File: config.mk
export PLATFORM = asap7
export DESIGN_NAME = fetch_decode_stage
export DESIGN_NICKNAME = d
export VERILOG_FILES = /design/src/rtl/fetch_decode_stage.sv
export SDC_FILE = /design/constraint.sdc
export NUM_CORES = 1
export LEC_CHECK = 0
export ABC_AREA = 1
export BUFFER_PORTS_ARGS = -buffer_cell BUFx4_ASAP7_75t_R
export CAP_MARGIN = 10
export CORE_UTILIZATION = 40
export CORNER = TC
export CTS_CLUSTER_SIZE = 12
export DETAILED_ROUTE_END_ITERATION = 10
export PLACE_DENSITY = 0.69
export SYNTH_ARGS = -nofsm -noshare
export SYNTH_HDL_FRONTEND = slang
export SYNTH_SLANG_ARGS = --single-unit
File: constraint.sdc
# times in ps, capacitances in fF
create_clock -name clk -period 300 [get_ports clk]
set_input_delay 15 -clock clk [delete_from_list [all_inputs] [get_ports clk]]
set_output_delay 15 -clock clk [all_outputs]
set_load 2 [all_outputs]
File: src/rtl/fetch_decode_stage.sv
`default_nettype none
// ============================================================================
// Module   : fetch_decode_stage
// Brief    : Program counter, next-PC select and IF/ID pipeline register of
//            the pipelined ARM core, with saturating stall/flush counters.
// Revision : 1.0 - initial release
// ============================================================================
module fetch_decode_stage #(
  parameter logic [31:0] RESET_PC  = 32'h0000_0000,
  parameter int          CNT_WIDTH = 16
) (
  input  logic                 clk,
  input  logic                 rst_n,
  input  logic                 StallF,
  input  logic                 StallD,
  input  logic                 FlushD,
  input  logic                 BranchTakenE,
  input  logic [31:0]          ALUResultE,
  input  logic                 PCSrcW,
  input  logic [31:0]          ResultW,
  input  logic [31:0]          InstrF,
  input  logic                 CountClr,
  output logic [31:0]          PCF,
  output logic [31:0]          InstrD,
  output logic [31:0]          PCD,
  output logic [31:0]          PCPlus8D,
  output logic                 ValidD,
  output logic [CNT_WIDTH-1:0] StallCount,
  output logic [CNT_WIDTH-1:0] FlushCount
);

  localparam logic [CNT_WIDTH-1:0] C_CNT_MAX = '1;
  localparam logic [CNT_WIDTH-1:0] C_CNT_ONE = {{(CNT_WIDTH-1){1'b0}}, 1'b1};

  logic [31:0]          pc_q;
  logic [31:0]          pc_d;
  logic                 w_redirect;
  logic [31:0]          instr_q;
  logic [31:0]          pcd_q;
  logic                 valid_q;
  logic [CNT_WIDTH-1:0] stall_cnt_q;
  logic [CNT_WIDTH-1:0] stall_cnt_d;
  logic [CNT_WIDTH-1:0] flush_cnt_q;
  logic [CNT_WIDTH-1:0] flush_cnt_d;

  // Next-PC select: an Execute branch beats a Writeback PC write, else PC+4.
  always_comb begin
    w_redirect = BranchTakenE | PCSrcW;
    if (BranchTakenE) begin
      pc_d = ALUResultE;
    end else if (PCSrcW) begin
      pc_d = ResultW;
    end else begin
      pc_d = pc_q + 32'd4;
    end
  end

  // PC register; a redirect loads even while stalled so the target survives.
  always_ff @(posedge clk) begin
    if (!rst_n) begin
      pc_q <= RESET_PC;
    end else if (!StallF || w_redirect) begin
      pc_q <= pc_d;
    end
  end

  // IF/ID register: stall holds (and masks flush), flush inserts a bubble.
  always_ff @(posedge clk) begin
    if (!rst_n) begin
      instr_q <= 32'h0;
      pcd_q   <= 32'h0;
      valid_q <= 1'b0;
    end else if (StallD) begin
      instr_q <= instr_q;
      pcd_q   <= pcd_q;
      valid_q <= valid_q;
    end else if (FlushD) begin
      instr_q <= 32'h0;
      pcd_q   <= 32'h0;
      valid_q <= 1'b0;
    end else begin
      instr_q <= InstrF;
      pcd_q   <= pc_q;
      valid_q <= 1'b1;
    end
  end

  // Counter next-state: clear wins, otherwise saturating increment on event.
  always_comb begin
    stall_cnt_d = stall_cnt_q;
    flush_cnt_d = flush_cnt_q;
    if (CountClr) begin
      stall_cnt_d = '0;
      flush_cnt_d = '0;
    end else begin
      if (StallD && (stall_cnt_q != C_CNT_MAX)) begin
        stall_cnt_d = stall_cnt_q + C_CNT_ONE;
      end
      if (FlushD && !StallD && (flush_cnt_q != C_CNT_MAX)) begin
        flush_cnt_d = flush_cnt_q + C_CNT_ONE;
      end
    end
  end

  // Performance counter registers.
  always_ff @(posedge clk) begin
    if (!rst_n) begin
      stall_cnt_q <= '0;
      flush_cnt_q <= '0;
    end else begin
      stall_cnt_q <= stall_cnt_d;
      flush_cnt_q <= flush_cnt_d;
    end
  end

  assign PCF        = pc_q;
  assign InstrD     = instr_q;
  assign PCD        = pcd_q;
  assign PCPlus8D   = pcd_q + 32'd8;
  assign ValidD     = valid_q;
  assign StallCount = stall_cnt_q;
  assign FlushCount = flush_cnt_q;

endmodule
`default_nettype wire

[Word level (Yosys, flattened, before mapping)]
Cells that the tools add are included.
Operators by class
  $add $sub $neg: 4
  eq/ne operators: 2
  muxes and demuxes: 5
  bitwise logic cells: 2
  reductions and logical operators: 7
Operators with widths (number)
  $mux 32: 4
  $add 16x1->16 const B: 2
  $add 32x3->32 const B: 1
  $add 32x4->32 const B: 1
  $ne 16x16->1 const B: 2
  $logic_and 1x1->1: 3
  $logic_not 1->1: 2
  $reduce_or 2->1: 1
  $logic_or 1x1->1: 1
  $mux 1: 1
  $not 1->1: 1
  $or 1x1->1: 1
Word-level totals
  register bits: 129
  input bits: 104

[Logic depth before layout (Yosys ltp)]
Gate-level depths: netlist of the first run.
  word-level depth: 3
  gate-level depth with buffers: 10
  gate-level depth less buffers: 9

[Least setup slack after synthesis of the first run]
No wires, ideal clock.
  kind: register -> output
  start: register pcd_q[3] (netlist: PCD[3])
  end: output port PCPlus8D[26]
  data arrival time: 278.1 ps
  required time: 285.0 ps
  path slack: 6.9 ps
  stages on the path, launching flop included: 8
  path through: DFFHQNx1 -> NOR2x1 -> AND3x2 -> AND3x1 -> NAND2x1 -> NOR2x1 -> NAND2x1 -> XOR2x2
Between the ends
  word-level cells in the longest chain between the ends: 1
RTL lines
  start: declaration: RTL line 39  | logic [31:0] pcd_q;
  start signal: assignment: RTL line 75  | pcd_q <= pcd_q;
  start signal: assignment: RTL line 83  | pcd_q <= pc_q;
  $add 32x4->32: RTL line 119  | assign PCPlus8D = pcd_q + 32'd8;
  end: declaration: RTL line 26  | output logic [31:0] PCPlus8D,
No other way between the ends.

[Worst setup path after layout of the first run]
  start: register pcd_q[3] (netlist: PCD[3])
  end: output port PCPlus8D[27]
Same word-level chain as after synthesis.

==> summary.md, run 1 <==
| Metric | Value |
|---|---|
| Final period utilization | 116% |
| Worst EP required | 285 ps |
| Critical Path End Type | output pin |
| Flop pwr share | 36.1% |
| Chip Height | 19.4 um |
| Clk slew on worst S/H paths | 16 ps |
| Worst-Skew Late Latency | 85 ps |
| Net Sw Power | 0.000391 W |
| Clock skew | 5.98 ps |
| Synth Cell Area | 121 sq um |
| Ys Warns | 1 |
| Via count | 10,700 |
| GRT M2 Usage | 24.1% |
| Min cycle time layout | 348 ps |
| Pint | 0.00113 W |
| CP Launch Point | PCD[3]$_SDFFE_PN0N_ |
| GRT Max-Usage Layer | M2 |
| Number of buffers created by CTS | 17 |
| Worst hold path depth | 5 |
| Core Util, Final | 58.5% |
| Die Span X | 19.4 um |
| Worst R2R Start | PCF[15]$_SDFFE_PN0P_ |
| GRT M3 Usage | 21.3% |
| Nets | 1,608 |
| Antenna Nets Post-Route | 0 |
| Peak supply drop | 3.30 mV |
| Detail Placement HPWL | 2.45 mm |
| Netlist cell types | 28 |
| Initial Util | 40.4% |
| RSZ-0062 raised after global routing | true |
| WP data arrival | 333 ps |
| Final Slew Violations | 0 |
| Async SR Flop Fraction | 0% |
| First-pass GRT wire length | 5.24 mm |
| Non-filler cells, final | 1,645 |
| Residual DRC | 0 |
| Fin. Hold Viols | 0 |
| Syn avg cell area | 0.117 sq um |
| Rel. slew slack | 35.9% |
| # diodes | 0 |
| Die area | 377 sq um |
| PnR worst setup slack | -48.2 ps |
| Vias in the first global route | 10,300 |
| Peak Freq | 2.87 GHz |
| Post-Synthesis Cells | 1,032 |
| Failing checks | negative setup slack |
| TritonRoute pass-1 iters | 3 |
| H-tree depth | 4 |
| Remaining Overflow, GRT | 0 |
| Share of cells above drive strength 1 | 49.2% |
| LEAKAGE | 179 nW |
| P&R area growth vs syn | 44.7% |
| Clock sink total | 129 |
| CTS tree | done |
| Syn Nets | 1,136 |
| Kind of critical path | flip-flop to output pin |
| Crit path max fanout | 3 |
| Power density cells | 8670 nW/um^2 |
| Io pins | 265 |
| Measured slew at the worst slew-check pin | 205 ps |
| Initial DRC count | 160 |
| Routed length per instance | 2.05 um |
| CTS root buf | BUFx4 |
| Total track usage | 10.8% |
| Switching share of total power | 25.7% |
| Worst-case clock buffer depth | 2 |
| Min-delay worst type | input port to flip-flop |
| Status | finished, violations left |
| Seq/Total Area, Yosys | 31.0% |
| Routed WL | 3.37 mm |
| Count of standard-cell rows | 64 |
| Setup violators final | 21 |
| # port buffers | 264 |
| Total placed cells including tap cells | 1,412 |
| Max cap viols | 0 |
| FF+latch count, synth | 129 |
| Part of the power in the clock network | 43.3% |
| Logic pwr share | 20.6% |
| Core Box Area | 300 sq um |
| M4 Use GR | 3.90% |
| Top FF cell, synth | DFFHQNx1 |
| Worst r2r path cells | 11 |
| Min-delay src | FlushD |
| GPL Wtd Cong | 0.562 |
| Via-to-Cell Ratio | 6.48 |
| Largest net degree at the start of global routing | 74 |
| Worst setup SP type | flip-flop |
-- synthesized netlist by cell type (7+ instances only) --
| library cell | instances | share of area [%] |
|---|---|---|
| INVx2 | 10 | 0.48 |
| INVx1 | 155 | 5.6 |
| BUFx2 | 47 | 2.8 |
| AO22x1 | 64 | 6.9 |
| NAND2x1 | 119 | 8.6 |
| DFFHQNx1 | 129 | 31 |
| OA21x2 | 33 | 2.8 |
| XOR2x2 | 40 | 5.3 |
| AOI21x1 | 91 | 8.8 |
| AO21x1 | 37 | 2.7 |
| NOR2x1 | 93 | 6.7 |
| OAI21x1 | 48 | 4.6 |
| AND4x1 | 7 | 0.59 |
| AND2x2 | 98 | 7.1 |
| AND3x1 | 27 | 1.9 |
-- layout by cell type, fill, tap and decap left out, types with 2 or more instances in the layout --
cell type    n
AND3x4       5
INVx3        4
NAND2x1    114
BUFx3       56
OR4x1        2
AND3x1      23
OR3x1        3
BUFx4      245
AO21x1      37
INVx1      154
OAI21x1     48
NOR3x1       3
BUFx2      174
XOR2x2      40
NAND2x2      9
DFFHQNx1   128
AOI21x1     91
BUFx4f       7
AO22x1      64
NAND3x1      2
NOR2x2       7
NOR2x1      91
INVx2       10
BUFx6f      24
AND2x4       2
AND2x2      96
AND4x1       6
AO221x1      4
OA21x2      33
INVx5        2
NAND3x2      2
BUFx24       4
BUFx10      19
OA211x2      4
-- per-layer routing --
| layer | wire length [um] | share of wire (%) |
|---|---|---|
| M6 | 0 | 0 |
| M4 | 306 | 9.1 |
| M5 | 131 | 3.9 |
| M3 | 1600 | 48 |
| M7 | 0 | 0 |
| M2 | 1330 | 39 |
-- per-stage QoR --
stage	instance area (sq um)	setup TNS (ps)	hold slack (ps)	setup slack (ps)	total power, W
after CTS	173	-784	0.111	-51.7	0.00152
after detailed placement	152	0	48.9	10.4	0.000829
after floorplan	121	0	23.0	6.92	0.000728
after global routing	175	-1013	0.443	-61.7	0.00156
final	175	-719	3.46	-48.2	0.00152
after global placement	152	0	48.5	15.1	0.000829
-- final cells by class --
| type | instances | area [sq um] |
|---|---|---|
| sequential | 129 | 37.6 |
| fill | 1586 | 124 |
| clock buffer | 26 | 5.92 |
| timing repair buffer | 503 | 46.6 |
| tap | 128 | 3.73 |
| clock inverter | 6 | 0.539 |
| inverter | 165 | 7.39 |
| multi-input combinational | 688 | 73.5 |
-- worst paths after layout --
kind                                end  slack, ps
max                        PCPlus8D[27]        -48
min          FlushCount[3]$_SDFFE_PP0P_          3
min reg2reg  FlushCount[2]$_SDFFE_PP0P_         58
max reg2reg        PCF[30]$_SDFFE_PN0P_          8
-- worst max-delay path: stages (launching register included) --
cell	delay [ps]
DFFHQNx1	56
NOR2x1	21
AND3x4	32
AND2x4	23
BUFx4f	19
AND4x2	39
XOR2x2	29
BUFx4	27
-- cell families after synthesis --
family,after synthesis,share of synthesized area (%)
simple gates,366,27.7
compound gates,281,26.6
xor+xnor,40,5.29
buf+inv,216,9.29
flops,129,31.0
-- registers in the layout (all words and copies together) (netlist names) --
register    cells
PCF            32
StallCount     16
ValidD          1
InstrD         32
PCD            32
FlushCount     16
-- what timing repair did --
action	4_1_cts	5_1_grt
hold buffers	170	3
cloned	0	1
setup endpoints to repair	22	42
endpoints found under the hold margin	77	3
gates resized for setup	36	28
pin swaps	13	23
setup buffers	11	18
-- power groups by stage --
stage               Clock [W]  Combinational (W)  Sequential, W
CTS                  0.000662           0.000309       0.000549
global route         0.000681           0.000327       0.000549
global placement            0           0.000264       0.000565
floorplan                   0           0.000163       0.000565
detailed placement          0           0.000264       0.000565
finish               0.000659           0.000313       0.000549
Power figures use the tool's default switching activity.
==> run 2: changes to the inputs <==
Settings changed: CORE_UTILIZATION 40 to 54, PLACE_DENSITY 0.69 to 0.87.
==> run 2 against run 1 <==
  * The run still ends with negative setup slack unresolved
  * Cell area down 1.8%
  * Sequential cell count unchanged
  * Sequential share of layout area up 0.38 points
  * Largest power group unchanged
  * Setup slack better by 1.3 ps
  * Count of clock-buffer cells in the layout up 3
  * Routed wire length down 0.50%
  * Non-clock buffer count down 16
  * Maximum frequency up 0.38%
  * Sequential power about the same
  * Clock power down 16%
  * Final cell count down 2.2%
==> summary.md, run 2 (synthesis results as in run 1) <==
| Metric | Value |
|---|---|
| Status | finished, violations left |
| Peak supply drop | 4.22 mV (+28%) |
| Routed length per instance | 2.08 um (+1.7%) |
| Commonest non-fill, non-tap cells in the layout | BUFx4 (248), BUFx2 (165), INVx1 (153) |
| Via count | 10,800 (+1.8%) |
| First-pass GRT wire length | 5.11 mm (-2.4%) |
| Fin. Hold Viols | 0 (unchanged) |
| Crit path capture | PCPlus8D[18] |
| Worst r2r path cells | 9 (-2) |
| Total track usage | 13.8% (+3.0 points) |
| R2R Setup Slk | 2 ps (-6 ps) |
| Initial DRC count | 188 (+18%) |
| Number of buffers created by CTS | 17 (unchanged) |
| Worst EP required | 285 ps (about the same) |
| TNS Setup | -703 ps (+15.6 ps) |
| Antenna Nets Post-Route | 0 (unchanged) |
| Worst setup SP type | flip-flop |
| Final period utilization | 116% (-0.44 points) |
| Via-to-Cell Ratio | 6.74 (+4.1%) |
| Measured slew at the worst slew-check pin | 190 ps (-14.8 ps) |
| P&R area growth vs syn | 42.1% |
| WP data arrival | 332 ps (about the same) |
| Core Util, Final | 77.8% (+19 points) |
| Routed WL | 3.35 mm (-0.50%) |
| Nets | 1,592 (-1.0%) |
| Kind of critical path | flip-flop to output pin |
| Clock skew | 5.16 ps (-0.822 ps) |
| GPL Wtd Cong | 0.593 (+5.4%) |
| Worst-Skew Late Latency | 83 ps (-2 ps) |
| CTS tree | done |
| Remaining Overflow, GRT | 0 (unchanged) |
| Max cap viols | 0 (unchanged) |
| Commonest non-fill, non-tap cell in the layout | BUFx4 |
| Clock sink total | 129 (unchanged) |
| H-tree depth | 4 (unchanged) |
| Residual DRC | 0 (unchanged) |
| Count of standard-cell rows | 55 (-14%) |
| Setup violators final | 22 (+4.8%) |
| Rel. slew slack | 40.5% (+4.6 points) |
| Min cycle time layout | 347 ps (-1.33 ps) |
| Die Span X | 17.0 um (-13%) |
| Detail Placement HPWL | 2.33 mm (-5.0%) |
| Final Slew Violations | 0 (unchanged) |
| Clk slew on worst S/H paths | 14 ps (-2 ps) |
| Worst r2r dst | PCF[25]$_SDFFE_PN0P_ |
| # diodes | 0 (unchanged) |
| Critical Path End Type | output pin |
| Total placed cells including tap cells | 1,387 (-1.8%) |
| PnR worst setup slack | -46.9 ps (+1.33 ps) |
| Crit path max fanout | 4 (+1) |
| Min-delay worst type | input port to flip-flop |
| Failing checks | negative setup slack |
| RSZ-0062 raised after global routing | true |
| Core Box Area | 221 sq um (-26%) |
| # port buffers | 264 (unchanged) |
| TritonRoute pass-1 iters | 4 (+1) |
| Share of cells above drive strength 1 | 48.7% (-0.54 points) |
| Io pins | 265 (unchanged) |
| CP Launch Point | PCD[4]$_SDFFE_PN0N_ |
| Chip Height | 17.0 um (-13%) |
| Largest net degree at the start of global routing | 74 (unchanged) |
| Min-delay src | ALUResultE[24] |
| Placed instance area | 150 sq um (-0.83%) |
| Power density cells | 8190 nW/um^2 (-5.5%) |
| Die area | 288 sq um (-23%) |
| Worst R2R Start | PCF[4]$_SDFFE_PN0P_ |
| Post-route cell area | 172 sq um (-1.8%) |
| Vias in the first global route | 10,300 (+0.31%) |
| CTS root buf | BUFx4 |
| Initial Util | 54.7% (+14 points) |
| Hold_ws | 1.16 ps (-2.30 ps) |
| Worst-case clock buffer depth | 2 (unchanged) |
| Peak Freq | 2.88 GHz (+0.38%) |
| Non-filler cells, final | 1,609 (-2.2%) |
| LEAKAGE | 174 nW (-2.5%) |
run 2: worst min-delay path by stage:
| stage | to | slack [ps] | cells past startpoint |
|---|---|---|---|
| floorplan | PCF[8]$_SDFFE_PN0P_ | 23 | 2 |
| global route | PCF[18]$_SDFFE_PN0P_ | 0.05 | 5 |
| global placement | PCF[8]$_SDFFE_PN0P_ | 49 | 3 |
| finish | PCF[24]$_SDFFE_PN0P_ | 1 | 5 |
| CTS | PCF[3]$_SDFFE_PN0P_ | 0.1 | 3 |
| detailed placement | PCF[8]$_SDFFE_PN0P_ | 49 | 3 |
run 2: timing repair:
item	CTS	global route
setup endpoints to repair	21	45
cloned	0	2
pin swaps	17	36
resized for setup	26	33
endpoints found under the hold margin	64	1
hold buffers	164	1
setup buffers	12	17
run 2: worst max-delay path: stages, from the launching register on:
cell and delay [ps]:
DFFHQNx1 57, NOR2x1 21, AND3x4 31, AND2x4 22, NAND2x2 19, NOR2x2 18
BUFx3 22, AO21x1 21, OA21x2 19, BUFx6f 18
run 2: area by class of cell:
cell class / instances / area (sq um)
clock buffer: 29 / 5.26
tap: 110 / 3.21
clock inverter: 1 / 0.0729
sequential: 129 / 37.6
inverter: 165 / 7.42
timing repair buffer: 487 / 45.1
multi-input combinational: 688 / 73.6
fill: 928 / 49.1
run 2: stage by stage:
| stage | setup slack (ps) | power (W) |
|---|---|---|
| finish | -46.9 | 0.00141 |
| global route | -61.0 | 0.00144 |
| CTS | -53.3 | 0.00141 |
| detailed placement | 8.80 | 0.000825 |
| global placement | 12.2 | 0.000824 |
| floorplan | 6.92 | 0.000728 |
run 2: report_power, final:
part,internal [W],switching (W),total [W],leakage (nW)
registers,0.000536,0.0000155,0.000551,28.7
clock network,0.000353,0.000200,0.000553,7.73
logic,0.000164,0.000143,0.000307,138
total,0.00105,0.000358,0.00141,174
run 2: per-layer routing:
layer / GRT usage, % / vias up / wire length [um]
M1: - / 4214 / -
M2: 30.0 / 5691 / 1130
M3: 28.1 / 787 / 1650
M4: 5.10 / 155 / 437
M5: 3.97 / 0 / 134
M6: 0 / 0 / 0
M7: 0 / - / 0
==> run 3: changes to the inputs <==
Settings changed: CORE_UTILIZATION 54 to 42, CTS_BUF_LIST from default to BUFx4_ASAP7_75t_R, PLACE_DENSITY 0.87 to 0.71.
==> run 3 against run 2 <==
  * The run still ends with negative setup slack unresolved
  * Utilization shrank 18 points
  * Count of clock-buffer cells in the layout down 12
  * Clock skew increased by 1.7 ps
  * Combinational power barely moved
  * Die area up 25%
  * Via count shrank 2.5%
  * Routed wire length down 1.7%
  * Global-route usage shrank 2.8 points
  * Register-to-register slack better by 4 ps
  * Power down 15%
  * Critical path type unchanged
  * Largest cell class unchanged
  * Highest routed layer unchanged
==> summary.md, run 3 (synthesis results as in run 1) <==
| Metric | Value |
|---|---|
| Status | finished, violations left |
| Failing checks | negative setup slack |
| Peak Freq | 2.92 GHz (+1.2%) |
| Chip Height | 19.0 um (+12%) |
| Rel. slew slack | 42.6% (+2.1 points) |
| Final Slew Violations | 0 (unchanged) |
| Measured slew at the worst slew-check pin | 184 ps (-6.65 ps) |
| Core Box Area | 284 sq um (+28%) |
| Via count | 10,600 (-2.5%) |
| Die Span X | 19.0 um (+12%) |
| Count of standard-cell rows | 62 (+13%) |
| Min-delay src | ResultW[19] |
| Pwr Total | 0.00120 W (-15%) |
| Post-route cell area | 170 sq um (-1.4%) |
| Critical Path End Type | output pin |
| Routed WL | 3.29 mm (-1.7%) |
| Worst R2R Start | PCF[3]$_SDFFE_PN0P_ |
| WL M2 | 1.29 mm (+14%) |
| Detail Route M4 WL | 327 um (-25%) |
| Routed length per instance | 2.05 um (-1.7%) |
| CTS root buf | BUFx4 |
| Via-to-Cell Ratio | 6.57 (-2.5%) |
| Worst hold path depth | 6 (+1) |
| Power density cells | 7050 nW/um^2 (-14%) |
| Fin. Hold Viols | 0 (unchanged) |
| Commonest non-fill, non-tap cells in the layout | BUFx4 (260), INVx1 (153), BUFx2 (140) |
| Antenna Nets Post-Route | 0 (unchanged) |
| H-tree depth | 4 (unchanged) |
| Worst-Skew Late Latency | 77 ps (-5 ps) |
| Io pins | 265 (unchanged) |
| LEAKAGE | 169 nW (-2.8%) |
| P&R area growth vs syn | 40.2% |
| Remaining Overflow, GRT | 0 (unchanged) |
| Detail Placement HPWL | 2.43 mm (+4.0%) |
| Nets | 1,576 (-1.0%) |
| Die area | 360 sq um (+25%) |
| Peak supply drop | 2.29 mV (-46%) |
| Residual DRC | 0 (unchanged) |
| Worst r2r dst | PCF[10]$_SDFFE_PN0P_ |
| Max cap viols | 0 (unchanged) |
| Placed instance area | 152 sq um (+0.87%) |
| M3 routed WL | 1.54 mm (-6.4%) |
| Min-delay worst type | input port to flip-flop |
| PnR worst setup slack | -42.8 ps (+4.03 ps) |
| Vias in the first global route | 10,000 (-2.4%) |
| Initial DRC count | 144 (-23%) |
| # diodes | 0 (unchanged) |
| Share of cells above drive strength 1 | 48.1% (-0.62 points) |
| CTS tree | done |
| Kind of critical path | flip-flop to output pin |
| Clk slew on worst S/H paths | 28 ps (+14 ps) |
| R2R Setup Slk | 6 ps (+4 ps) |
| TritonRoute pass-1 iters | 3 (-1) |
| Worst r2r path cells | 9 (unchanged) |
| Worst setup SP type | flip-flop |
| Largest net degree at the start of global routing | 74 (unchanged) |
| RSZ-0062 raised after global routing | true |
| Initial Util | 42.7% (-12 points) |
| Worst-case clock buffer depth | 2 (unchanged) |
| # port buffers | 264 (unchanged) |
| GPL Wtd Cong | 0.590 (-0.52%) |
| Total track usage | 11.0% (-2.8 points) |
| Worst EP required | 285 ps (about the same) |
| Setup violators final | 20 (-9.1%) |
| Clock skew | 6.86 ps (+1.69 ps) |
| Number of buffers created by CTS | 17 (unchanged) |
| Final period utilization | 114% (-1.3 points) |
| Commonest non-fill, non-tap cell in the layout | BUFx4 |
| WP data arrival | 328 ps (-4 ps) |
| First-pass GRT wire length | 5.08 mm (-0.66%) |
| Min cycle time layout | 343 ps (-4.03 ps) |
| Hold Path End | PCF[19]$_SDFFE_PN0P_ |
| Crit path max fanout | 4 (unchanged) |
| Clock sink total | 129 (unchanged) |
## run 3: cell count changes in the layout (fill, tap and decap cells not counted), moves of 4 or more
cell,previous run,this run
BUFx10,20,0
INVx2,10,15
BUFx2,165,140
INVx4,0,4
BUFx4,248,260
## run 3: final cells by class
cell class / instances / area [sq um]
tap: 124 / 3.62
clock buffer: 17 / 1.74
multi-input combinational: 688 / 73.4
clock inverter: 15 / 1.94
fill: 1576 / 114
sequential: 129 / 37.6
timing repair buffer: 471 / 44.1
inverter: 165 / 7.41
## run 3: worst max-delay path, cell delays in order (launching register included)
cell	delay [ps]
DFFHQNx1	59
NOR2x1	20
AND3x4	32
AND2x4	23
NAND2x2	21
NOR2x2	17
AND3x4	27
XOR2x2	34
BUFx6f	16
## run 3: layer usage
layer	vias to the layer above	GRT usage, %	part of all wire (%)
M7	-	0	0
M6	0	0	0
M5	0	3.08	4.0
M4	163	4.10	9.9
M3	596	21.7	47
M2	5633	24.9	39
M1	4183	-	-
## run 3: worst max-delay path by stage
stage                     slack (ps)                          to                  startpoint
final                            -43                PCPlus8D[25]         PCD[6]$_SDFFE_PN0N_
after global routing             -56                PCPlus8D[25]         PCD[6]$_SDFFE_PN0N_
after floorplan                    7                PCPlus8D[26]         PCD[3]$_SDFFE_PN0N_
after detailed placement          12                PCPlus8D[25]         PCD[3]$_SDFFE_PN0N_
after CTS                        -47                PCPlus8D[25]         PCD[3]$_SDFFE_PN0N_
after global placement            17  FlushCount[5]$_SDFFE_PP0P_  FlushCount[4]$_SDFFE_PP0P_
## run 3: where the power goes
group | internal, W | total (W) | switching (W)
registers | 0.000529 | 0.000544 | 0.0000145
logic | 0.000163 | 0.000304 | 0.000142
clock network | 0.000126 | 0.000349 | 0.000223
## run 3: metrics by stage
stage | utilization [%] | cells | TNS [ps] | hold WS [ps] | setup slack, ps
after floorplan | - | 1032 | 0 | 23.0 | 6.92
after global placement | 53.4 | 1410 | 0 | 49.0 | 16.8
after detailed placement | 53.4 | 1410 | 0 | 49.0 | 12.0
after CTS | 59.0 | 1589 | -683 | 0.253 | -46.9
after global routing | 59.9 | 1609 | -865 | 0.0158 | -55.9
final | 59.9 | 1609 | -564 | 2.59 | -42.8
## run 3: what timing repair did
action,in CTS,in global routing
gates resized for setup,31,32
hold endpoints to repair,66,5
setup endpoints to repair,21,33
setup buffers,10,15
hold buffers,137,5
gates cloned,0,1
pin swaps,15,19
